--- src/rtl/muldiv_pkg.sv ---
// Shared encodings for the iterative multiply/divide unit.
package muldiv_pkg;

  localparam int MD_WIDTH = 32;
  localparam int CNT_W    = $clog2(MD_WIDTH);

  localparam logic [1:0] OP_MULT  = 2'b00;
  localparam logic [1:0] OP_MULTU = 2'b01;
  localparam logic [1:0] OP_DIV   = 2'b10;
  localparam logic [1:0] OP_DIVU  = 2'b11;

  typedef enum logic [1:0] {
    IDLE  = 2'd0,
    CALC  = 2'd1,
    FIXUP = 2'd2
  } state_t;

endpackage

--- src/rtl/muldiv_iter.sv ---
// One iteration of unsigned shift-add multiply or restoring divide on a
// 2*WIDTH accumulator; purely combinational.
module muldiv_iter #(
  parameter int WIDTH = 32
) (
  input  logic               is_div,
  input  logic [2*WIDTH-1:0] acc,
  input  logic [WIDTH-1:0]   a,
  input  logic [WIDTH-1:0]   b,
  output logic [2*WIDTH-1:0] acc_next
);

  logic [WIDTH:0]   sum;
  logic [WIDTH:0]   rem_sh;
  logic [WIDTH-1:0] diff;
  logic             ge;

  always_comb begin
    sum      = '0;
    rem_sh   = '0;
    diff     = '0;
    ge       = 1'b0;
    acc_next = acc;
    if (!is_div) begin
      // Multiplier sits in the low half and is consumed LSB first.
      sum      = {1'b0, acc[2*WIDTH-1:WIDTH]} + (acc[0] ? {1'b0, a} : '0);
      acc_next = {sum, acc[WIDTH-1:1]};
    end else begin
      // Dividend sits in the low half; quotient bits shift in at the bottom.
      rem_sh = acc[2*WIDTH-1:WIDTH-1];
      ge     = (rem_sh >= {1'b0, b});
      diff   = rem_sh[WIDTH-1:0] - b;
      if (ge) begin
        acc_next = {diff, acc[WIDTH-2:0], 1'b1};
      end else begin
        acc_next = {rem_sh[WIDTH-1:0], acc[WIDTH-2:0], 1'b0};
      end
    end
  end

endmodule

--- src/rtl/muldiv_unit.sv ---
// Iterative MIPS mult/multu/div/divu unit with architectural HI/LO registers.
// Handshake: start is taken on any edge while busy is low; done pulses one cycle when HI/LO hold the result.
module muldiv_unit import muldiv_pkg::*; #(
  parameter int WIDTH = 32
) (
  input  logic             clk,
  input  logic             reset,
  input  logic             start,
  input  logic [1:0]       op,
  input  logic [WIDTH-1:0] rs_val,
  input  logic [WIDTH-1:0] rt_val,
  input  logic             mthi,
  input  logic             mtlo,
  input  logic [WIDTH-1:0] wdata,
  output logic             busy,
  output logic             done,
  output logic             div_by_zero,
  output logic [WIDTH-1:0] hi,
  output logic [WIDTH-1:0] lo,
  output logic [1:0]       dbg_state
);

  state_t             state_q;
  logic [CNT_W-1:0]   count_q;
  logic               is_div_q;
  logic               neg_q;
  logic               rs_neg_q;
  logic [WIDTH-1:0]   a_q, b_q;
  logic [WIDTH-1:0]   hi_q, lo_q;
  logic [2*WIDTH-1:0] acc_q;
  logic               busy_q, done_q, dbz_q;

  logic [2*WIDTH-1:0] acc_d;
  logic               signed_op, rs_neg, rt_neg;
  logic [WIDTH-1:0]   rs_abs, rt_abs;
  logic [2*WIDTH-1:0] prod_fix;
  logic [WIDTH-1:0]   quot_fix, rem_fix, rs_raw;

  muldiv_iter #(.WIDTH(WIDTH)) u_iter (
    .is_div   (is_div_q),
    .acc      (acc_q),
    .a        (a_q),
    .b        (b_q),
    .acc_next (acc_d)
  );

  always_comb begin
    signed_op = (op == OP_MULT) || (op == OP_DIV);
    rs_neg    = signed_op & rs_val[WIDTH-1];
    rt_neg    = signed_op & rt_val[WIDTH-1];
    rs_abs    = rs_neg ? -rs_val : rs_val;
    rt_abs    = rt_neg ? -rt_val : rt_val;
    prod_fix  = neg_q ? -acc_q : acc_q;
    quot_fix  = neg_q ? -acc_q[WIDTH-1:0] : acc_q[WIDTH-1:0];
    rem_fix   = rs_neg_q ? -acc_q[2*WIDTH-1:WIDTH] : acc_q[2*WIDTH-1:WIDTH];
    // Dividend is rebuilt from its magnitude for the divide-by-zero HI value.
    rs_raw    = rs_neg_q ? -a_q : a_q;
  end

  always_ff @(posedge clk) begin
    if (reset) begin
      state_q  <= IDLE;
      count_q  <= '0;
      is_div_q <= 1'b0;
      neg_q    <= 1'b0;
      rs_neg_q <= 1'b0;
      a_q      <= '0;
      b_q      <= '0;
      acc_q    <= '0;
      hi_q     <= '0;
      lo_q     <= '0;
      busy_q   <= 1'b0;
      done_q   <= 1'b0;
      dbz_q    <= 1'b0;
    end else begin
      done_q <= 1'b0;
      dbz_q  <= 1'b0;
      case (state_q)
        IDLE: begin
          if (start) begin
            state_q  <= CALC;
            busy_q   <= 1'b1;
            count_q  <= '0;
            is_div_q <= op[1];
            neg_q    <= rs_neg ^ rt_neg;
            rs_neg_q <= rs_neg;
            a_q      <= rs_abs;
            b_q      <= rt_abs;
            acc_q    <= {{WIDTH{1'b0}}, (op[1] ? rs_abs : rt_abs)};
          end else begin
            if (mthi) hi_q <= wdata;
            if (mtlo) lo_q <= wdata;
          end
        end
        CALC: begin
          acc_q   <= acc_d;
          count_q <= count_q + 1'b1;
          if (count_q == CNT_W'(WIDTH - 1)) state_q <= FIXUP;
        end
        FIXUP: begin
          state_q <= IDLE;
          busy_q  <= 1'b0;
          done_q  <= 1'b1;
          if (!is_div_q) begin
            hi_q <= prod_fix[2*WIDTH-1:WIDTH];
            lo_q <= prod_fix[WIDTH-1:0];
          end else if (b_q == '0) begin
            hi_q  <= rs_raw;
            lo_q  <= '1;
            dbz_q <= 1'b1;
          end else begin
            hi_q <= rem_fix;
            lo_q <= quot_fix;
          end
        end
        default: begin
          state_q <= IDLE;
          busy_q  <= 1'b0;
        end
      endcase
    end
  end

  assign busy        = busy_q;
  assign done        = done_q;
  assign div_by_zero = dbz_q;
  assign hi          = hi_q;
  assign lo          = lo_q;
  assign dbg_state   = state_q;

endmodule
--- config.mk ---
export PLATFORM = asap7
export DESIGN_NAME = muldiv_unit
export DESIGN_NICKNAME = d
export VERILOG_FILES = /design/src/rtl/muldiv_pkg.sv /design/src/rtl/muldiv_iter.sv /design/src/rtl/muldiv_unit.sv
export SDC_FILE = /design/constraint.sdc
export NUM_CORES = 1
export LEC_CHECK = 0
export ABC_AREA = 1
export CORE_UTILIZATION = 40
export CORNER = TC
export DETAILED_ROUTE_END_ITERATION = 10
export DONT_BUFFER_PORTS = 1
export PLACE_DENSITY = 0.54
export SLEW_MARGIN = 20
export SYNTH_ARGS = -nofsm -noshare
export SYNTH_HDL_FRONTEND = slang
export SYNTH_HIERARCHICAL = 1
export SYNTH_MINIMUM_KEEP_SIZE = 0
export SYNTH_SLANG_ARGS = --single-unit
--- constraint.sdc ---
# times in ps, capacitances in fF
create_clock -name clk -period 955 [get_ports clk]
set_input_delay 191 -clock clk [delete_from_list [all_inputs] [get_ports clk]]
set_output_delay 191 -clock clk [all_outputs]
set_load 2 [all_outputs]
==> impl_metrics.tcl, run 1 <==
set metrics [dict create \
    placed_cell_area_sq_um 377 \
    drt_iter0_drc 356 \
    yosys_warnings 33 \
    status "finished, final reports clean" \
    grt_start_max_net_pins 142 \
    p_leak_nw 335 \
    rsz0062_at_grt "false" \
    crit_type "flop to flop" \
    min_path_type "flop to flop" \
    skew_ps 12.6 \
    rows 114 \
    wl_um 11800 \
    cts.repair.resized 0 \
    m2_length_um 4930 \
    setup_viol 0 \
    cp_data_arrival_time_ps 653 \
    worst-r2r-cell-count 14 \
    die_y_um 33.0 \
    grt_pass1_wl_um 16700 \
    crit_fanout 44 \
    hold_violations 0 \
    whs_path_depth 1 \
    drc_errors 0 \
    syn_nets 3719 \
    finalWeightedCongestion 0.649 \
    nets 3562 \
    max-clock-path-buffers 3 \
    fp.dieArea_sq_um 1090 \
    grt_pass1_vias 25802 \
    io_pins 172 \
    grt_usage_pct 12.7 \
    route.m4.wl_um 1030 \
    cts_setup_buffers 0 \
    p_per_area_nw_per_um2 2380 \
    worst_slew_pin_slew_ps 296 \
    final_common_cell "INVx1" \
    n_antenna_cell 0 \
    cts_hold_buf 0 \
    die_w_um 33.0 \
    dr.pass1.iters 4 \
    fmax_mhz 1730 \
    slew_viol_final 0 \
    htree_levels 1 \
    initial_utilization_pct 40.3 \
    cp-end-kind "flop" \
    synthesis.area_sq_um 384 \
    clock-sinks 205 \
    cts_tree "built" \
    synthFlopType "DFFHQNx1" \
    synthCells 3614 \
    period_minus_slack_ps 578 \
    synth.distinct_cells 42 \
    final_cell_mix "INVx1 (518), NAND2x1 (465), NOR2x1 (399), AOI21x1 (374), OAI21x1 (311)" \
    core-area_sq_um 952 \
    clockRootBuffer "BUFx8" \
    portBuffers 0 \
    slew_headroom_pct 7.53 \
    clkTransAtPathRegs_ps 17 \
    ir_worst_vdd_v 0.00120 \
    ys_seq_area_share_pct 15.6 \
    wl_m3_um 5590 \
    startpoint_type "flop" \
    post-dp-hpwl_um 9740 \
    cp.required_ps 1030 \
    drv_cap 0 \
    synth-seq-cells 205 \
    area_growth_pct -0.0682 \
    synthArstFlopShare_pct 0 \
    avgViaCountPerCell 8.03 \
    grt_overflow 0 \
    detail_route.wl_per_cell_um 3.15 \
    clkLatencyLatePin_ps 91 \
    numCtsBuffers 14 \
    final.setup.tns_ps 0 \
    design_area_sq_um 384 \
    layout-drive-gt1-share_pct 17.8 \
    synth_area_per_cell_sq_um 0.106 \
    period_share_pct 60.5 \
    num_vias 30120 \
    ant_nets 0 \
]
per-stage QoR:
stage	util, %	instances	setup slack [ps]	power (W)	hold WS [ps]
2_1_floorplan	-	3614	527	0.000658	58.8
3_3_place_gp	39.6	3724	382	0.000703	60.9
3_5_place_dp	39.6	3724	380	0.000704	60.5
4_1_cts	40.2	3747	382	0.000907	61.9
5_1_grt	40.3	3750	354	0.000937	63.2
6_report	40.3	3750	377	0.000912	61.4
final timing paths:
path                               start         to  slack (ps)
worst max register to register  acc_q[0]  acc_q[56]         377
worst max-delay path            acc_q[0]  acc_q[56]         377
worst min register to register    lo[12]     lo[12]          61
worst min-delay path              lo[12]     lo[12]          61
synth_stat cells (19+ instances only):
library cell	count	area share, %
INVx1	526	6.0
NAND2x1	465	11
NOR2x1	399	9.1
AOI21x1	374	11
OAI21x1	311	9.4
AO21x1	289	6.6
DFFHQNx1	205	16
AND2x2	155	3.5
OA21x2	148	3.9
XOR2x2	143	6.0
BUFx2	133	2.5
AND3x1	69	1.6
NAND3x1	67	2.8
XNOR2x2	35	1.5
BUFx3	34	0.77
AO32x1	33	1.0
AND4x1	29	0.77
AOI221x1	22	1.2
OR3x1	21	0.48
INVx2	19	0.29
OR2x2	19	0.43
area by class of cell:
type                    count  area (sq um)
clock buffers              20          4.88
clock inverters             3         0.773
fillers                  5396           569
inverters                 546          24.3
multi-input cells        2667           283
flip-flops and latches    205          59.8
well taps                 286          8.34
repair buffers             23          2.65
flip-flops by register name (all words and copies together) (netlist names):
| signal | cells |
|---|---|
| rs_neg_q | 1 |
| neg_q | 1 |
| busy | 1 |
| lo | 32 |
| acc_q | 64 |
| is_div_q | 1 |
| done | 1 |
| dbg_state | 2 |
| div_by_zero | 1 |
| hi | 32 |
| b_q | 32 |
| count_q | 5 |
| a_q | 32 |
power breakdown:
group          internal [W]  switching (W)
Combinational      0.000145       0.000253
Clock              0.000108       0.000102
Sequential         0.000278      0.0000262
critical path: stages (launching register included):
cell      delay, ps
DFFHQNx1         74
INVx3            83
BUFx3            82
NAND3x1          31
NAND2x1          38
INVx1            16
NAND2x1          25
NOR2x1           29
NAND2x1          27
NOR2x1           13
AND2x2           25
OA21x2           25
OAI21x1          14
OAI21x1          19
AO32x1           33
routing by layer:
layer  track usage (%)  up-vias
M7                   0        -
M6                   0        2
M5                1.48        2
M4                3.04      158
M3                25.5     1609
M2                31.6    16975
M1                   -    11374
cells by family after synthesis:
group	Yosys count	synth area share [%]
compound gates	1208	34.7
xor+xnor	180	7.52
fa+ha+maj	4	0.175
flops	205	15.6
simple gates	1275	31.3
buf+inv	742	10.7
Note: power is estimated with default switching activity, not from simulation.
==> run 2: changes to the inputs <==
- PLACE_DENSITY: 0.54 -> 0.56
- clock period: 955 -> 503 ps (I/O delays scaled with it)
==> impl_metrics.tcl, run 2 (synthesized netlist as in run 1, its figures left out) <==
set metrics [dict create \
    dr.pass1.iters 4 \
    clockRootBuffer "BUFx8" \
    status "finished, final reports clean" \
    worst_slack_ps 40.2 \
    grt_start_max_net_pins 142 \
    core-area_sq_um 952 \
    io_pins 172 \
    fmax_mhz 2160 \
    nets 3634 \
    cp.required_ps 588 \
    final_common_cell "INVx1" \
    clkTransAtPathRegs_ps 18 \
    hold_violations 0 \
    cts_setup_buffers 0 \
    numCtsBuffers 15 \
    final.setup.tns_ps 0 \
    ant_nets 0 \
    cts_hold_buf 0 \
    slew_viol_final 0 \
    finalWeightedCongestion 0.634 \
    portBuffers 0 \
    slowest_stage "DFFHQNx1" \
    cp_data_arrival_time_ps 548 \
    cts.repair.resized 0 \
    crit_path_cell_trace "INVx1, XNOR2x2, NAND2x1, NOR2x1, AND2x2, NAND3x1, OAI21x1, AOI21x1, BUFx6f, AND2x2, OAI22x1, AO32x1" \
    crit_fanout 42 \
    largest_reg_flops 64 \
    post-dp-hpwl_um 9890 \
    crit_type "flop to flop" \
    cp-end-kind "flop" \
    num_vias 30507 \
    layout-drive-gt1-share_pct 19.5 \
    n_antenna_cell 0 \
    grt_pass1_wl_um 16600 \
    drt_iter0_drc 468 \
    drv_cap 0 \
    wl_um 11800 \
    critPathMaxStageDelay_ps 68 \
    p_leak_nw 349 \
    ir_worst_vdd_v 0.00233 \
    die_w_um 33.0 \
    period_minus_slack_ps 463 \
    avgViaCountPerCell 7.98 \
    max-clock-path-buffers 3 \
    detail_route.wl_per_cell_um 3.09 \
    startpoint_type "flop" \
    p_per_area_nw_per_um2 4520 \
    htree_levels 1 \
    crit_path_frequent_cell "AND2x2" \
    period_share_pct 92.0 \
    clock-sinks 205 \
    fillers 5316 \
    drc_errors 0 \
    initial_utilization_pct 40.3 \
    setup_viol 0 \
    final_cell_mix "INVx1 (518), NAND2x1 (465), NOR2x1 (399), AOI21x1 (374), OAI21x1 (311)" \
    cts_tree "built" \
    grt_pass1_vias 26221 \
    regMostFlops "acc_q" \
    rsz0062_at_grt "false" \
    grt_usage_pct 12.7 \
    area_growth_pct 1.76 \
    slew_headroom_pct 19.8 \
    rows 114 \
    worst_slew_pin_slew_ps 257 \
    grt_overflow 0 \
    pre_cts_slack_ps 54.1 \
    min_path_type "input pin to flop" \
    skew_ps 8.98 \
    fp.dieArea_sq_um 1090 \
    clkLatencyLatePin_ps 89 \
    die_y_um 33.0 \
]
## run 2: changes by cell type in the layout (fill, tap and decap cells not counted)
cell / delta
BUFx16f: +1
BUFx3: +65
BUFx4f: -2
BUFx6f: +6
CKINVDCx10: +1
CKINVDCx11: -1
CKINVDCx5p33: -1
CKINVDCx9p33: +1
INVx3: +1
INVx6: +1
INVx8: +1
## run 2: final cells by class
class | instances | area [sq um] | share of cell area (%)
multi-input combinational | 2667 | 283 | 72.4
sequential | 205 | 59.8 | 15.3
inverter | 546 | 24.3 | 6.23
timing repair buffer | 94 | 9.21 | 2.36
tap | 286 | 8.34 | 2.13
clock buffer | 19 | 4.97 | 1.27
clock inverter | 6 | 1.17 | 0.298
## run 2: final timing paths
check / start / endpoint / slack [ps] / cells past startpoint
max reg2reg: acc_q[37] / acc_q[33] / 40 / 12
max: acc_q[37] / acc_q[33] / 40 / 12
min: rs_val[31] / a_q[31] / 14 / 2
min reg2reg: lo[6] / lo[6] / 61 / 1
## run 2: per-layer routing
metal / vias to the layer above / global-route usage (%) / routed length, um
M1: 11520 / - / -
M2: 17157 / 31.4 / 4840
M3: 1670 / 25.3 / 5600
M4: 158 / 3.60 / 1160
M5: 2 / 1.22 / 212
M6: 0 / 0 / 0
M7: - / 0 / 0
## run 2: stage by stage
step / hold WS [ps] / total power (W) / std cells / instance area, sq um / utilization [%]
floorplan: 58.8 / 0.00125 / 3614 / 384 / -
global placement: 61.2 / 0.00134 / 3797 / 384 / 40.4
detailed placement: 60.7 / 0.00134 / 3797 / 384 / 40.4
CTS: 10.7 / 0.00175 / 3822 / 390 / 41.0
global route: 7.32 / 0.00181 / 3823 / 391 / 41.0
finish: 14.3 / 0.00177 / 3823 / 391 / 41.0
## run 2: critical path: cells and delay by family (launching register included)
kind            cells  cell delay [ps]
simple gates        5              125
buf+inv             2              107
compound gates      4               84
flops               1               68
xor+xnor            1               51
## run 2: power breakdown
| part | internal (W) | total, W | switching (W) | leakage (nW) |
|---|---|---|---|---|
| logic | 0.000285 | 0.000774 | 0.000489 | 294 |
| clock network | 0.000216 | 0.000423 | 0.000206 | 8.69 |
| registers | 0.000528 | 0.000569 | 0.0000410 | 46.1 |
| total | 0.00103 | 0.00177 | 0.000736 | 349 |
